[src/rtl/global_buffer_param.sv]
`default_nettype none
// ============================================================================
// Module      : global_buffer_param (package)
// Description : Default parameter values shared by the global-buffer bank
//               logic, plus the byte-offset helper that splits a byte address
//               into word address and in-word byte offset.
// Revision    : 1.0 - initial release
// ============================================================================
package global_buffer_param;

    localparam int NUM_CH_DEF          = 2;
    localparam int BANK_ADDR_WIDTH_DEF = 17;
    localparam int BANK_DATA_WIDTH_DEF = 64;
    localparam int CFG_DATA_WIDTH_DEF  = 32;
    localparam int MEM_RD_LATENCY_DEF  = 3;

    // Number of address bits that select a byte inside one memory word.
    function automatic int bank_byte_offset(input int data_width);
        return $clog2(data_width / 8);
    endfunction

    localparam int BANK_BYTE_OFFSET = bank_byte_offset(BANK_DATA_WIDTH_DEF);

endpackage
`default_nettype wire

[src/rtl/global_buffer_pkg.sv]
`default_nettype none
// ============================================================================
// Module      : global_buffer_pkg (package)
// Description : Types shared by the global-buffer bank logic. The read tag
//               travels alongside each memory read so its data can be routed
//               back to the requester. Field widths are fixed so the type can
//               live in a package: supports up to 256 channels and 256 lanes.
// Revision    : 1.0 - initial release
// ============================================================================
package global_buffer_pkg;

    localparam int BANK_TAG_CH_W   = 8;
    localparam int BANK_TAG_LANE_W = 8;

    typedef struct packed {
        logic                       valid;
        logic                       is_cfg;
        logic [BANK_TAG_CH_W-1:0]   ch_id;
        logic [BANK_TAG_LANE_W-1:0] lane;
    } bank_rd_tag_t;

endpackage
`default_nettype wire

[src/rtl/glb_rr_arbiter.sv]
`default_nettype none
// ============================================================================
// Module      : glb_rr_arbiter
// Description : Round-robin arbiter. The first requester at or after the
//               pointer (modulo NUM_CH) receives the one-hot grant; the pointer
//               moves to winner+1 only on cycles where gnt_accept is high.
// Ports       : clk, reset (async, active-low)
//               req[NUM_CH]     - request vector
//               gnt_accept      - the grant was consumed this cycle
//               gnt[NUM_CH]     - one-hot grant (combinational)
// Revision    : 1.0 - initial release
// ============================================================================
module glb_rr_arbiter #(
    parameter int NUM_CH = 2
) (
    input  logic              clk,
    input  logic              reset,
    input  logic [NUM_CH-1:0] req,
    input  logic              gnt_accept,
    output logic [NUM_CH-1:0] gnt
);

    localparam int c_ptr_w = (NUM_CH > 1) ? $clog2(NUM_CH) : 1;

    logic [c_ptr_w-1:0] r_rr;
    logic [c_ptr_w-1:0] w_rr_next;
    logic [c_ptr_w:0]   w_cand;
    logic               w_found;

    // Scan NUM_CH positions starting at the pointer; the extra top bit of
    // w_cand lets the sum overflow NUM_CH before being folded back.
    always_comb begin
        gnt       = '0;
        w_rr_next = r_rr;
        w_found   = 1'b0;
        w_cand    = '0;
        for (int k = 0; k < NUM_CH; k++) begin
            w_cand = {1'b0, r_rr} + (c_ptr_w+1)'(k);
            if (w_cand >= (c_ptr_w+1)'(NUM_CH)) begin
                w_cand = w_cand - (c_ptr_w+1)'(NUM_CH);
            end
            if (!w_found && req[w_cand[c_ptr_w-1:0]]) begin
                w_found                  = 1'b1;
                gnt[w_cand[c_ptr_w-1:0]] = 1'b1;
                w_rr_next = (w_cand == (c_ptr_w+1)'(NUM_CH - 1)) ? '0
                          : w_cand[c_ptr_w-1:0] + 1'b1;
            end
        end
    end

    always_ff @(posedge clk or negedge reset) begin
        if (!reset) begin
            r_rr <= '0;
        end else if (gnt_accept) begin
            r_rr <= w_rr_next;
        end
    end

endmodule
`default_nettype wire

[src/rtl/glb_bank_arb_ctrl.sv]
`default_nettype none
// ============================================================================
// Module      : glb_bank_arb_ctrl
// Description : Bank controller for one global-buffer SRAM bank. Merges a
//               config (host) port and NUM_CH packet channels onto a
//               single-port memory, one access per cycle. Priority is
//               cfg write > cfg read > packet channels (round-robin). Read data
//               is routed back through a tag pipeline MEM_RD_LATENCY deep.
// Ports       : clk, reset (async, active-low)
//               pkt_wr_* / pkt_rd_*  - per-channel packed request buses
//               pkt_wr_gnt/pkt_rd_gnt - combinational grants
//               pkt_rd_data(_valid)  - per-channel read return
//               cfg_*                - config write / read port
//               mem_*                - single-port SRAM interface
// Options     : GLB_BANK_RD_HOLD_EN - when defined, read data outputs hold
//               their last returned value between valids; otherwise they are
//               zero whenever the matching valid is low.
// Revision    : 1.0 - initial release
// ============================================================================
module glb_bank_arb_ctrl
    import global_buffer_param::*;
    import global_buffer_pkg::*;
#(
    parameter int NUM_CH          = NUM_CH_DEF,
    parameter int BANK_ADDR_WIDTH = BANK_ADDR_WIDTH_DEF,
    parameter int BANK_DATA_WIDTH = BANK_DATA_WIDTH_DEF,
    parameter int CFG_DATA_WIDTH  = CFG_DATA_WIDTH_DEF,
    parameter int MEM_RD_LATENCY  = MEM_RD_LATENCY_DEF
) (
    input  logic                                clk,
    input  logic                                reset,

    input  logic [NUM_CH-1:0]                   pkt_wr_en,
    input  logic [NUM_CH*BANK_ADDR_WIDTH-1:0]   pkt_wr_addr,
    input  logic [NUM_CH*BANK_DATA_WIDTH-1:0]   pkt_wr_data,
    input  logic [NUM_CH*BANK_DATA_WIDTH/8-1:0] pkt_wr_strb,
    input  logic [NUM_CH-1:0]                   pkt_rd_en,
    input  logic [NUM_CH*BANK_ADDR_WIDTH-1:0]   pkt_rd_addr,
    output logic [NUM_CH-1:0]                   pkt_wr_gnt,
    output logic [NUM_CH-1:0]                   pkt_rd_gnt,
    output logic [NUM_CH*BANK_DATA_WIDTH-1:0]   pkt_rd_data,
    output logic [NUM_CH-1:0]                   pkt_rd_data_valid,

    input  logic                                cfg_wr_en,
    input  logic [BANK_ADDR_WIDTH-1:0]          cfg_wr_addr,
    input  logic [CFG_DATA_WIDTH-1:0]           cfg_wr_data,
    input  logic                                cfg_rd_en,
    input  logic [BANK_ADDR_WIDTH-1:0]          cfg_rd_addr,
    output logic                                cfg_rd_gnt,
    output logic [CFG_DATA_WIDTH-1:0]           cfg_rd_data,
    output logic                                cfg_rd_data_valid,

    output logic                                mem_wr_en,
    output logic                                mem_rd_en,
    output logic [BANK_ADDR_WIDTH-1:0]          mem_addr,
    output logic [BANK_DATA_WIDTH-1:0]          mem_data_in,
    output logic [BANK_DATA_WIDTH-1:0]          mem_data_in_bit_sel,
    input  logic [BANK_DATA_WIDTH-1:0]          mem_data_out
);

    localparam int c_strb_w      = BANK_DATA_WIDTH / 8;
    localparam int c_num_lanes   = BANK_DATA_WIDTH / CFG_DATA_WIDTH;
    localparam int c_lane_w      = (c_num_lanes > 1) ? $clog2(c_num_lanes) : 1;
    localparam int c_byte_offset = bank_byte_offset(BANK_DATA_WIDTH);

    // ------------------------------------------------------------------------
    // Request qualification. Everything is gated by reset so the memory sees
    // no traffic and no grants are issued while the block is held in reset.
    // ------------------------------------------------------------------------
    logic [c_lane_w-1:0] w_wr_lane;
    logic [c_lane_w-1:0] w_rd_lane;
    logic                w_cfg_wr;
    logic                w_cfg_rd;
    logic                w_pkt_slot;
    logic                w_pkt_accept;
    logic [NUM_CH-1:0]   w_pkt_req;
    logic [NUM_CH-1:0]   w_arb_gnt;

    if (c_num_lanes > 1) begin : g_lane_multi
        assign w_wr_lane = cfg_wr_addr[c_byte_offset-1 -: c_lane_w];
        assign w_rd_lane = cfg_rd_addr[c_byte_offset-1 -: c_lane_w];
    end else begin : g_lane_single
        assign w_wr_lane = '0;
        assign w_rd_lane = '0;
    end

    assign w_pkt_req    = pkt_wr_en | pkt_rd_en;
    assign w_cfg_wr     = reset & cfg_wr_en;
    assign w_cfg_rd     = reset & cfg_rd_en & ~cfg_wr_en;
    assign w_pkt_slot   = reset & ~cfg_wr_en & ~cfg_rd_en;
    // The pointer only advances when a packet channel actually owns the slot.
    assign w_pkt_accept = w_pkt_slot & (|w_pkt_req);

    glb_rr_arbiter #(
        .NUM_CH     (NUM_CH)
    ) u_rr_arbiter (
        .clk        (clk),
        .reset      (reset),
        .req        (w_pkt_req),
        .gnt_accept (w_pkt_accept),
        .gnt        (w_arb_gnt)
    );

    // ------------------------------------------------------------------------
    // Memory access mux and grant generation.
    // ------------------------------------------------------------------------
    bank_rd_tag_t w_tag_in;

    always_comb begin
        mem_wr_en           = 1'b0;
        mem_rd_en           = 1'b0;
        mem_addr            = '0;
        mem_data_in         = '0;
        mem_data_in_bit_sel = '0;
        cfg_rd_gnt          = 1'b0;
        pkt_wr_gnt          = '0;
        pkt_rd_gnt          = '0;
        w_tag_in            = '0;

        if (w_cfg_wr) begin
            mem_wr_en = 1'b1;
            mem_addr  = cfg_wr_addr;
            for (int l = 0; l < c_num_lanes; l++) begin
                if (w_wr_lane == c_lane_w'(l)) begin
                    mem_data_in[l*CFG_DATA_WIDTH +: CFG_DATA_WIDTH]         = cfg_wr_data;
                    mem_data_in_bit_sel[l*CFG_DATA_WIDTH +: CFG_DATA_WIDTH] = '1;
                end
            end
        end else if (w_cfg_rd) begin
            mem_rd_en       = 1'b1;
            mem_addr        = cfg_rd_addr;
            cfg_rd_gnt      = 1'b1;
            w_tag_in.valid  = 1'b1;
            w_tag_in.is_cfg = 1'b1;
            w_tag_in.lane   = BANK_TAG_LANE_W'(w_rd_lane);
        end else if (w_pkt_slot) begin
            for (int i = 0; i < NUM_CH; i++) begin
                if (w_arb_gnt[i]) begin
                    // A write beats a read from the same channel, so a
                    // write-then-read to one address always observes the write.
                    if (pkt_wr_en[i]) begin
                        pkt_wr_gnt[i] = 1'b1;
                        mem_wr_en     = 1'b1;
                        mem_addr      = pkt_wr_addr[i*BANK_ADDR_WIDTH +: BANK_ADDR_WIDTH];
                        mem_data_in   = pkt_wr_data[i*BANK_DATA_WIDTH +: BANK_DATA_WIDTH];
                        for (int b = 0; b < c_strb_w; b++) begin
                            mem_data_in_bit_sel[b*8 +: 8] = {8{pkt_wr_strb[i*c_strb_w + b]}};
                        end
                    end else begin
                        pkt_rd_gnt[i]  = 1'b1;
                        mem_rd_en      = 1'b1;
                        mem_addr       = pkt_rd_addr[i*BANK_ADDR_WIDTH +: BANK_ADDR_WIDTH];
                        w_tag_in.valid = 1'b1;
                        w_tag_in.ch_id = BANK_TAG_CH_W'(i);
                    end
                end
            end
        end
    end

    // ------------------------------------------------------------------------
    // Response tag pipeline: the tail entry lines up with mem_data_out.
    // ------------------------------------------------------------------------
    bank_rd_tag_t r_tag [MEM_RD_LATENCY];
    bank_rd_tag_t w_tail;

    always_ff @(posedge clk or negedge reset) begin
        if (!reset) begin
            for (int s = 0; s < MEM_RD_LATENCY; s++) begin
                r_tag[s] <= '0;
            end
        end else begin
            r_tag[0] <= w_tag_in;
            for (int s = 1; s < MEM_RD_LATENCY; s++) begin
                r_tag[s] <= r_tag[s-1];
            end
        end
    end

    assign w_tail = r_tag[MEM_RD_LATENCY-1];

    // ------------------------------------------------------------------------
    // Config read return.
    // ------------------------------------------------------------------------
    logic                      w_cfg_hit;
    logic [CFG_DATA_WIDTH-1:0] w_cfg_lane_data;

    assign w_cfg_hit = w_tail.valid & w_tail.is_cfg;

    always_comb begin
        w_cfg_lane_data = '0;
        for (int l = 0; l < c_num_lanes; l++) begin
            if (w_tail.lane == BANK_TAG_LANE_W'(l)) begin
                w_cfg_lane_data = mem_data_out[l*CFG_DATA_WIDTH +: CFG_DATA_WIDTH];
            end
        end
    end

    assign cfg_rd_data_valid = w_cfg_hit;

`ifdef GLB_BANK_RD_HOLD_EN
    logic [CFG_DATA_WIDTH-1:0] r_cfg_hold;

    always_ff @(posedge clk or negedge reset) begin
        if (!reset) begin
            r_cfg_hold <= '0;
        end else if (w_cfg_hit) begin
            r_cfg_hold <= w_cfg_lane_data;
        end
    end

    assign cfg_rd_data = w_cfg_hit ? w_cfg_lane_data : r_cfg_hold;
`else
    assign cfg_rd_data = w_cfg_hit ? w_cfg_lane_data : '0;
`endif

    // ------------------------------------------------------------------------
    // Packet read return, one lane of logic per channel.
    // ------------------------------------------------------------------------
    for (genvar i = 0; i < NUM_CH; i++) begin : g_pkt_rd_out
        logic w_hit;

        assign w_hit = w_tail.valid & ~w_tail.is_cfg
                     & (w_tail.ch_id == BANK_TAG_CH_W'(i));
        assign pkt_rd_data_valid[i] = w_hit;

`ifdef GLB_BANK_RD_HOLD_EN
        logic [BANK_DATA_WIDTH-1:0] r_hold;

        always_ff @(posedge clk or negedge reset) begin
            if (!reset) begin
                r_hold <= '0;
            end else if (w_hit) begin
                r_hold <= mem_data_out;
            end
        end

        assign pkt_rd_data[i*BANK_DATA_WIDTH +: BANK_DATA_WIDTH] = w_hit ? mem_data_out : r_hold;
`else
        assign pkt_rd_data[i*BANK_DATA_WIDTH +: BANK_DATA_WIDTH] = w_hit ? mem_data_out : '0;
`endif
    end

endmodule
`default_nettype wire

[config.mk]
export PLATFORM = asap7
export DESIGN_NAME = glb_bank_arb_ctrl
export DESIGN_NICKNAME = d
export VERILOG_FILES = /design/src/rtl/global_buffer_param.sv /design/src/rtl/global_buffer_pkg.sv /design/src/rtl/glb_rr_arbiter.sv /design/src/rtl/glb_bank_arb_ctrl.sv
export SDC_FILE = /design/constraint.sdc
export NUM_CORES = 1
export LEC_CHECK = 0
export ABC_AREA = 1
export BUFFER_PORTS_ARGS = -buffer_cell BUFx4_ASAP7_75t_R
export CORE_AREA = 3 3 19.9 20.1
export CORNER = TC
export CTS_CLUSTER_SIZE = 16
export DETAILED_ROUTE_END_ITERATION = 16
export DIE_AREA = 0 0 22.9 23.1
export GPL_TIMING_DRIVEN = 1
export PLACE_DENSITY_LB_ADDON = 0.3
export RECOVER_POWER = 50
export SLEW_MARGIN = 15
export SYNTH_ARGS = -nofsm -noshare
export SYNTH_HDL_FRONTEND = slang
export SYNTH_HIERARCHICAL = 1
export SYNTH_MINIMUM_KEEP_SIZE = 0
export SYNTH_SLANG_ARGS = --single-unit
[constraint.sdc]
# times in ps, capacitances in fF
create_clock -name clk -period 560 [get_ports clk]
set_input_delay 112 -clock clk [delete_from_list [all_inputs] [get_ports clk]]
set_output_delay 112 -clock clk [all_outputs]
set_load 2 [all_outputs]
==> results of run 1 <==
==> cell type report <==
cell class,count,area (um^2)
clock buffers,4,0.379
fillers,1616,130
inverters,97,4.30
multi-input cells,670,67.7
flip-flops and latches,13,4.93
well taps,124,3.62
tie cells,13,0.569
repair buffers,693,70.7
==> stage by stage <==
stage	util [%]	setup WS (ps)	cell area [um^2]	hold WS, ps	cells
global route	53.9	27.6	152	47.7	1614
CTS	54.0	57.9	152	46.8	1614
global placement	53.9	58.0	152	46.8	1610
detailed placement	53.9	58.2	152	47.6	1610
floorplan	-	71.4	89.0	46.6	933
finish	53.9	39.9	152	46.2	1614
==> Yosys cell counts <==
| master | number | share of area (%) |
|---|---|---|
| OAI21x1 | 163 | 21 |
| OA21x2 | 138 | 16 |
| NAND2x1 | 134 | 13 |
| AND2x2 | 132 | 13 |
| BUFx2 | 112 | 9.2 |
| INVx1 | 92 | 4.5 |
| AOI21x1 | 72 | 9.5 |
| AND3x1 | 22 | 2.2 |
| BUFx3 | 17 | 1.7 |
| DFFASRHQNx1 | 13 | 5.6 |
| BUFx4f | 6 | 0.79 |
| INVx2 | 5 | 0.33 |
| BUFx12f | 4 | 1.2 |
| NOR2x1 | 4 | 0.40 |
| NAND2x2 | 2 | 0.33 |
| OR2x2 | 2 | 0.20 |
| TIEHIx1 | 2 | 0.099 |
| BUFx6f | 1 | 0.16 |
| NAND3x1 | 1 | 0.18 |
==> flip-flops by register name (all words and copies together) (netlist names) <==
| signal | cells |
|---|---|
| r_tag | 12 |
| u_rr_arbiter/r_rr | 1 |
==> worst register-to-register path, stage delays in order (launching register included) <==
cell         delay [ps]
DFFASRHQNx1          75
INVx2                16
OA21x2               28
INVx1                67
NOR2x1               37
AOI21x1              20
OAI21x1              17
==> power groups by stage <==
stage               Sequential (mW)  Clock [mW]  Combinational, mW
detailed placement           0.0214           0              0.307
finish                       0.0211      0.0194              0.305
global route                 0.0212      0.0212              0.319
CTS                          0.0210      0.0198              0.308
floorplan                    0.0214           0              0.177
global placement             0.0214           0              0.305
==> cell usage in the layout, fill, tap and decap left out <==
cell and n:
BUFx4 666, BUFx3 14, AND3x1 22, AOI21x1 72, NAND3x1 1, NAND2x1 134
BUFx2 9, BUFx6f 7, AND2x2 132, OR2x2 2, INVx1 93, NAND2x2 2
INVx2 4, OAI21x1 163, DFFASRHQNx1 13, OA21x2 138, TIEHIx1 13, NOR2x1 4
BUFx10 1
==> logic make-up after synthesis <==
logic type	after synthesis	share of synthesized area, %
DFF	13	5.57
AOI/OAI and AO/OA	373	46.9
other	2	0.0988
buffers and inverters	237	17.9
and+or+nand+nor	297	29.6
==> layer usage <==
| layer | share of wire, % | routed length [um] |
|---|---|---|
| M3 | 36 | 2060 |
| M7 | 0 | 0 |
| M5 | 15 | 873 |
| M6 | 0 | 0 |
| M2 | 26 | 1510 |
| M4 | 23 | 1340 |
==> final timing paths <==
check | to | startpoint
min in group asynchronous | r_tag[35] | reset
worst max-delay path | mem_addr[7] | pkt_wr_en[0]
worst min register to register | r_tag[35] | r_tag[53]
worst max register to register | r_tag[53] | u_rr_arbiter/r_rr
worst min-delay path | r_tag[35] | r_tag[53]
max in group asynchronous | r_tag[17] | reset
==> flow_summary.json, run 1 <==
{
  "fmax_mhz": 1920,
  "via_per_inst": 6.63,
  "ys_ff_latch": 13,
  "r2r_cells": 6,
  "cts_tree": "built",
  "min_period_ps": 520,
  "wl_per_cell_um": 3.58,
  "initial_core_util_pct": 31.4,
  "drv_cap": 0,
  "cp_slowest_cell": "INVx1",
  "yosysUniqueCellTypes": 19,
  "portBuffers": 664,
  "p_comb_share_pct": 88.3,
  "cts_hold_buf": 0,
  "net-switching-power_mw": 0.157,
  "grt_pass1_vias": 10100,
  "grt-busiest-layer": "M3",
  "cts_resized": 0,
  "num_rows": 62,
  "numCtsBuffers": 3,
  "crit_path_start_kind": "input port",
  "htreeDepth": 1,
  "drive_gt1_share_pct": 65.4,
  "path_buf_inv": 5,
  "grt_max_degree": 66,
  "yosys_warnings": 33,
  "clkPwrFrac_pct": 5.6,
  "syn_inst": 922,
  "p_per_area_nw_per_um2": 2270,
  "rsz0062_at_grt": "no",
  "fin_crit_sh_pct": 92.9,
  "synth.cell_area_um2": 88.5,
  "post-route-drc-count": 0,
  "crit_path_cell_trace": "BUFx4, OR2x2, INVx1, OA21x2, INVx1, BUFx3, AOI21x1, AOI21x1, OAI21x1, BUFx4",
  "hp-class": "flop to flop",
  "crit_family": "buffers and inverters",
  "status": "complete, no violations",
  "end_kind": "output port",
  "worst_ep_arrival_time_ps": 408,
  "cts_buffer_depth": 2,
  "clk_pin_slew_ps": 16,
  "final_antenna_net_count": 0,
  "switching_share_pct": 45.4,
  "grt_pass1_wl_um": 7700,
  "drt_iter0_markers": 119,
  "seq_power_share_pct": 6.1,
  "antenna_cells": 0,
  "power.leakage_nw": 183,
  "grt_usage_pct": 12.5,
  "ir_worst_vdd_mv": 0.828,
  "m4_usage_pct": 14.8,
  "slew_headroom_pct": 22.7,
  "fin_setup_tns_ps": 0,
  "critPathMaxFanout": 13,
  "core_area_um2": 282,
  "critical_path_class": "input port to output port",
  "slew_violations": 0,
  "rrSetupSlack_ps": 293,
  "first_pass_iters": 4,
  "finClkSkew_ps": 1.66,
  "area_delta_synth_final_pct": 71.8,
  "vias": 10700,
  "io_pins": 665,
  "total_power_mw": 0.345,
  "finalSetupViolCount": 0,
  "grt.overflow.total": 0,
  "hold_depth": 1,
  "root_buffer": "BUFx4",
  "gp_congestion": 0.641,
  "dieArea_um2": 529,
  "cp_num_cells": 10,
  "cts_sinks": 13,
  "syn_avg_cell_area_um2": 0.0960,
  "cts_setup_buffers": 0,
  "p_int_mw": 0.188,
  "die_w_um": 22.9,
  "fin_nets": 1841,
  "crit_path_max_incr_delay_ps": 56,
  "clock_latency_ps": 48,
  "die_h_um": 23.1,
  "globalRoutem2Util_pct": 18.7,
  "gr-usage-m3_pct": 19.6,
  "critPathRequiredTime_ps": 448,
  "dpl.hpwl_um": 5240,
  "hold_violations": 0,
  "worstMarginPinSlew_ps": 247,
  "synth.yosys.seq_area_share_pct": 5.57,
  "wl_um": 5780
}
Power figures use the tool's default switching activity.
==> run 2: changes to the inputs <==
--- a/config.mk
+++ b/config.mk
@@ -9,6 +9,7 @@
 export BUFFER_PORTS_ARGS = -buffer_cell BUFx4_ASAP7_75t_R
 export CORE_AREA = 3 3 19.9 20.1
 export CORNER = TC
+export CTS_BUF_LIST = BUFx4_ASAP7_75t_R
 export CTS_CLUSTER_SIZE = 16
 export DETAILED_ROUTE_END_ITERATION = 16
 export DIE_AREA = 0 0 22.9 23.1
==> run 2 against run 1 <==
Critical endpoint unchanged. Largest power group unchanged. Critical path depth unchanged. Routed wire length unchanged. Setup slack better by 0.16 ps.
==> flow_summary.json, run 2 (same netlist as run 1, synthesis figures left out) <==
{
  "finalSetupViolCount": 0,
  "fin_util_pct": 54.0,
  "fin_ws_ps": 40.0,
  "p_per_area_nw_per_um2": 2280,
  "preCtsSetupSlack_ps": 58.2,
  "hold_violations": 0,
  "ir_worst_vdd_mv": 0.828,
  "fmax_mhz": 1920,
  "wl_per_cell_um": 3.58,
  "post-route-drc-count": 0,
  "core_area_um2": 282,
  "drt_iter0_markers": 139,
  "largest_reg_flops": 12,
  "whs_ps": 45.9,
  "final_antenna_net_count": 0,
  "clk_pin_slew_ps": 17,
  "grt.overflow.total": 0,
  "power.leakage_nw": 183,
  "cts_setup_buffers": 0,
  "crit_path_cell_trace": "BUFx4, OR2x2, INVx1, OA21x2, INVx1, BUFx3, AOI21x1, AOI21x1, OAI21x1, BUFx4",
  "cts_tree": "built",
  "rrSetupSlack_ps": 292,
  "htreeDepth": 1,
  "fin_nets": 1841,
  "area_delta_synth_final_pct": 71.9,
  "vias": 10700,
  "crit_path_start_kind": "input port",
  "worstMarginPinSlew_ps": 247,
  "max_flop_register": "r_tag",
  "drive_gt1_share_pct": 65.4,
  "via_per_inst": 6.63,
  "grt_usage_pct": 12.5,
  "finClkSkew_ps": 1.97,
  "slew_violations": 0,
  "first_pass_iters": 4,
  "grt_pass1_wl_um": 7700,
  "cts_buffer_depth": 2,
  "slew_headroom_pct": 22.8,
  "wl_um": 5780,
  "rsz0062_at_grt": "no",
  "cts_sinks": 13,
  "min_period_ps": 520,
  "fin_crit_sh_pct": 92.8,
  "critPathRequiredTime_ps": 448,
  "grt_max_degree": 66,
  "num_rows": 62,
  "cp_slowest_cell": "INVx1",
  "die_w_um": 22.9,
  "critPathMaxFanout": 13,
  "final_cell_mix": "BUFx4, OAI21x1, OA21x2, NAND2x1, AND2x2",
  "crit_family": "buffers and inverters",
  "end_kind": "output port",
  "gp_congestion": 0.641,
  "drv_cap": 0,
  "numCtsBuffers": 3,
  "portBuffers": 664,
  "io_pins": 665,
  "dpl.hpwl_um": 5240,
  "reg_top3": "r_tag x12, u_rr_arbiter/r_rr x1",
  "path_buf_inv": 5,
  "crit_path_max_incr_delay_ps": 56,
  "worst_ep_arrival_time_ps": 408,
  "critical_path_class": "input port to output port",
  "total_power_mw": 0.347,
  "hp-class": "flop to flop",
  "layout_commonest_cell": "BUFx4",
  "fin_setup_tns_ps": 0,
  "cts_hold_buf": 0,
  "dieArea_um2": 529,
  "antenna_cells": 0,
  "clock_latency_ps": 48,
  "grt_pass1_vias": 10100,
  "root_buffer": "BUFx4",
  "cts_resized": 0,
  "initial_core_util_pct": 31.4,
  "die_h_um": 23.1,
  "status": "complete, no violations"
}
==> run 2: changes by cell type in the layout (fill, tap and decap cells not counted) <==
cell and delta:
BUFx2 -1, BUFx4 +1
==> run 2: area by class of cell <==
cell class | instances | area (um^2)
Multi-Input combinational cell | 670 | 67.7
Fill cell | 1614 | 130
Clock buffer | 4 | 0.408
Inverter | 97 | 4.30
Timing Repair Buffer | 693 | 70.7
Tap cell | 124 | 3.62
Tie cell | 13 | 0.569
Sequential cell | 13 | 4.93
==> run 2: worst register-to-register path: cells and delay by family, from the launching register on <==
kind                   cells  stage delay, ps
buffers and inverters      2              83
DFF                        1              75
and+or+nand+nor            1              37
AOI/OAI and AO/OA          3              64
==> run 2: power breakdown <==
group          internal, mW  total [mW]  switching (mW)
logic                 0.157       0.305           0.147
clock network        0.0127      0.0210         0.00824
registers            0.0196      0.0210         0.00147
==> run 2: routing by layer <==
metal | share of wire [%] | vias to the layer above | GRT usage, % | wire [um]
M1 | - | 4045 | - | -
M2 | 26 | 5261 | 18.7 | 1510
M3 | 36 | 994 | 19.6 | 2060
M4 | 23 | 397 | 14.8 | 1340
M5 | 15 | 0 | 10.3 | 871
M6 | 0 | 0 | 0 | 0
M7 | 0 | - | 0 | 0
==> run 2: worst paths after layout <==
path / from / to / cells after the start
worst max-delay path: pkt_wr_en[0] / mem_addr[7] / 10
worst min-delay path: r_tag[53] / r_tag[35] / 1
worst max register to register: u_rr_arbiter/r_rr / r_tag[53] / 6
worst min register to register: r_tag[53] / r_tag[35] / 1
max in group asynchronous: reset / r_tag[16] / 2
min in group asynchronous: reset / r_tag[36] / 2
==> run 2: per-stage QoR <==
stage | cells | area (um^2)
after detailed placement | 1610 | 152
after global placement | 1610 | 152
after floorplan | 933 | 89.0
after CTS | 1614 | 152
final | 1614 | 152
after global routing | 1614 | 152
==> run 3: changes to the inputs <==
--- a/config.mk
+++ b/config.mk
@@ -7,15 +7,17 @@
 export LEC_CHECK = 0
 export ABC_AREA = 1
 export BUFFER_PORTS_ARGS = -buffer_cell BUFx4_ASAP7_75t_R
-export CORE_AREA = 3 3 19.9 20.1
+export CORE_AREA = 2 2 21 21.2
 export CORNER = TC
 export CTS_BUF_LIST = BUFx4_ASAP7_75t_R
 export CTS_CLUSTER_SIZE = 16
 export DETAILED_ROUTE_END_ITERATION = 16
-export DIE_AREA = 0 0 22.9 23.1
+export DIE_AREA = 0 0 23 23.2
 export GPL_TIMING_DRIVEN = 1
+export HOLD_SLACK_MARGIN = 6.0
 export PLACE_DENSITY_LB_ADDON = 0.3
 export RECOVER_POWER = 50
+export SETUP_SLACK_MARGIN = 15.0
 export SLEW_MARGIN = 15
 export SYNTH_ARGS = -nofsm -noshare
 export SYNTH_HDL_FRONTEND = slang
==> run 3 against run 2 <==
Die area up 0.87%. Clock skew is 0.28 ps lower. Fmax fell by 6.0%. Via count down 1.5%. Count of clock-buffer cells in the layout is the same. First-iteration DRC count increased by 8.6%. Setup slack lost 33 ps. Non-clock buffer count is 4 lower. Design area is 0.39% higher. Sequential power about the same. Largest cell class unchanged.
==> flow_summary.json, run 3 (same netlist as run 1, synthesis figures left out) <==
{
  "status": "complete, no violations",
  "layout_commonest_cell": "BUFx4",
  "grt_max_degree": 85,
  "dpl.hpwl_um": 4340,
  "vias": 10500,
  "fin_setup_tns_ps": 0,
  "fmax_mhz": 1810,
  "io_pins": 665,
  "p_per_area_nw_per_um2": 2270,
  "grt.overflow.total": 0,
  "cts_sinks": 13,
  "hold_violations": 0,
  "multiInputGateArea_um2": 67.7,
  "antenna_cells": 0,
  "finClkSkew_ps": 1.69,
  "wl_m3_um": 1830,
  "rsz0062_at_grt": "yes",
  "drive_gt1_share_pct": 65.4,
  "core_area_um2": 357,
  "clk_pin_slew_ps": 17,
  "crit_path_start_kind": "input port",
  "portBuffers": 664,
  "min_period_ps": 553,
  "wl_m2_um": 1400,
  "slew_headroom_pct": 12.5,
  "drv_cap": 0,
  "reg_top3": "r_tag x12, u_rr_arbiter/r_rr x1",
  "dp_cells": 1621,
  "via_per_inst": 6.48,
  "wl_m4_um": 945,
  "num_rows": 70,
  "cts_hold_buf": 0,
  "stdcell_count": 1626,
  "root_buffer": "BUFx4",
  "grt_pass1_wl_um": 6750,
  "fin_nets": 1837,
  "cts_tree": "built",
  "htreeDepth": 1,
  "cts_buffer_depth": 2,
  "first_pass_iters": 4,
  "worst_ep_arrival_time_ps": 441,
  "post-route-drc-count": 0,
  "initial_core_util_pct": 24.8,
  "dieArea_um2": 534,
  "die_h_um": 23.2,
  "area_delta_synth_final_pct": 72.6,
  "crit_path_max_incr_delay_ps": 40,
  "max_flop_register": "r_tag",
  "power.leakage_nw": 184,
  "critPathMaxFanout": 57,
  "wl_um": 4880,
  "numCtsBuffers": 3,
  "hp-class": "flop to flop",
  "cp_slowest_cell": "OAI21x1",
  "fin_crit_sh_pct": 98.8,
  "drt_iter0_markers": 151,
  "rrSetupSlack_ps": 268,
  "clock_latency_ps": 48,
  "wl_per_cell_um": 3.00,
  "slew_violations": 0,
  "crit_path_cell_trace": "BUFx4, INVx1, AND3x1, BUFx10, OAI21x1, OAI21x1, BUFx4",
  "finalSetupViolCount": 0,
  "largest_reg_flops": 12,
  "critical_path_class": "input port to output port",
  "final_cell_mix": "BUFx4, OAI21x1, OA21x2, NAND2x1, AND2x2",
  "regArea_um2": 4.93,
  "end_kind": "output port",
  "ir_worst_vdd_mv": 0.841,
  "die_w_um": 23,
  "gp_congestion": 0.599,
  "grt_usage_pct": 10.4,
  "final_antenna_net_count": 0,
  "critPathRequiredTime_ps": 448,
  "grt_pass1_vias": 9977,
  "path_buf_inv": 4,
  "worstMarginPinSlew_ps": 280,
  "crit_family": "buffers and inverters",
  "fillers": 1975
}
[run 3: cell types whose count changed in the layout (fill, tap and decap cells not counted), moves of 2 or more]
cell / before / now
BUFx3: 14 / 11
BUFx4f: 0 / 2
BUFx2: 8 / 6
BUFx4: 667 / 665
[run 3: repair_timing]
action	4_1_cts	5_1_grt
resized for setup	0	2
setup endpoints to repair	0	32
setup buffers	0	1
[run 3: per-layer routing]
| layer | up-vias | global-route usage, % | part of all wire, % |
|---|---|---|---|
| M6 | 0 | 0 | 0 |
| M5 | 0 | 7.60 | 14 |
| M1 | 4037 | - | - |
| M7 | - | 0 | 0 |
| M4 | 421 | 9.73 | 19 |
| M2 | 5146 | 17.5 | 29 |
| M3 | 932 | 17.2 | 38 |
[run 3: final timing paths]
path,end,cells past startpoint,from
min in group asynchronous,r_tag[53],1,reset
hold reg to reg,r_tag[17],1,r_tag[35]
setup reg to reg,r_tag[53],7,u_rr_arbiter/r_rr
hold / removal,r_tag[17],1,r_tag[35]
max in group asynchronous,u_rr_arbiter/r_rr,1,reset
setup / recovery,mem_data_in_bit_sel[32],7,cfg_wr_en
[run 3: layout make-up]
| type | count | area share, % |
|---|---|---|
| Timing Repair Buffer | 689 | 46.3 |
| Multi-Input combinational cell | 670 | 44.3 |
| Sequential cell | 13 | 3.23 |
| Inverter | 97 | 2.82 |
| Tap cell | 140 | 2.67 |
| Tie cell | 13 | 0.372 |
| Clock buffer | 4 | 0.267 |
[run 3: power by group]
| group | internal (mW) | switching [mW] | leakage, nW |
|---|---|---|---|
| Combinational | 0.160 | 0.145 | 182 |
| Clock | 0.0128 | 0.00867 | 0.477 |
| Sequential | 0.0196 | 0.00144 | 1.96 |
| Total | 0.192 | 0.155 | 184 |
[run 3: through the flow]
step	power, mW	utilization [%]	cell area (um^2)	hold slack (ps)	worst slack [ps]
4_1_cts	0.349	42.8	153	46.5	48.3
2_1_floorplan	0.199	-	89.0	46.6	71.4
3_3_place_gp	0.326	42.7	152	46.6	51.6
6_report	0.347	42.8	153	46.7	6.62
3_5_place_dp	0.328	42.7	152	47.0	48.9
5_1_grt	0.362	42.8	153	46.5	12.5
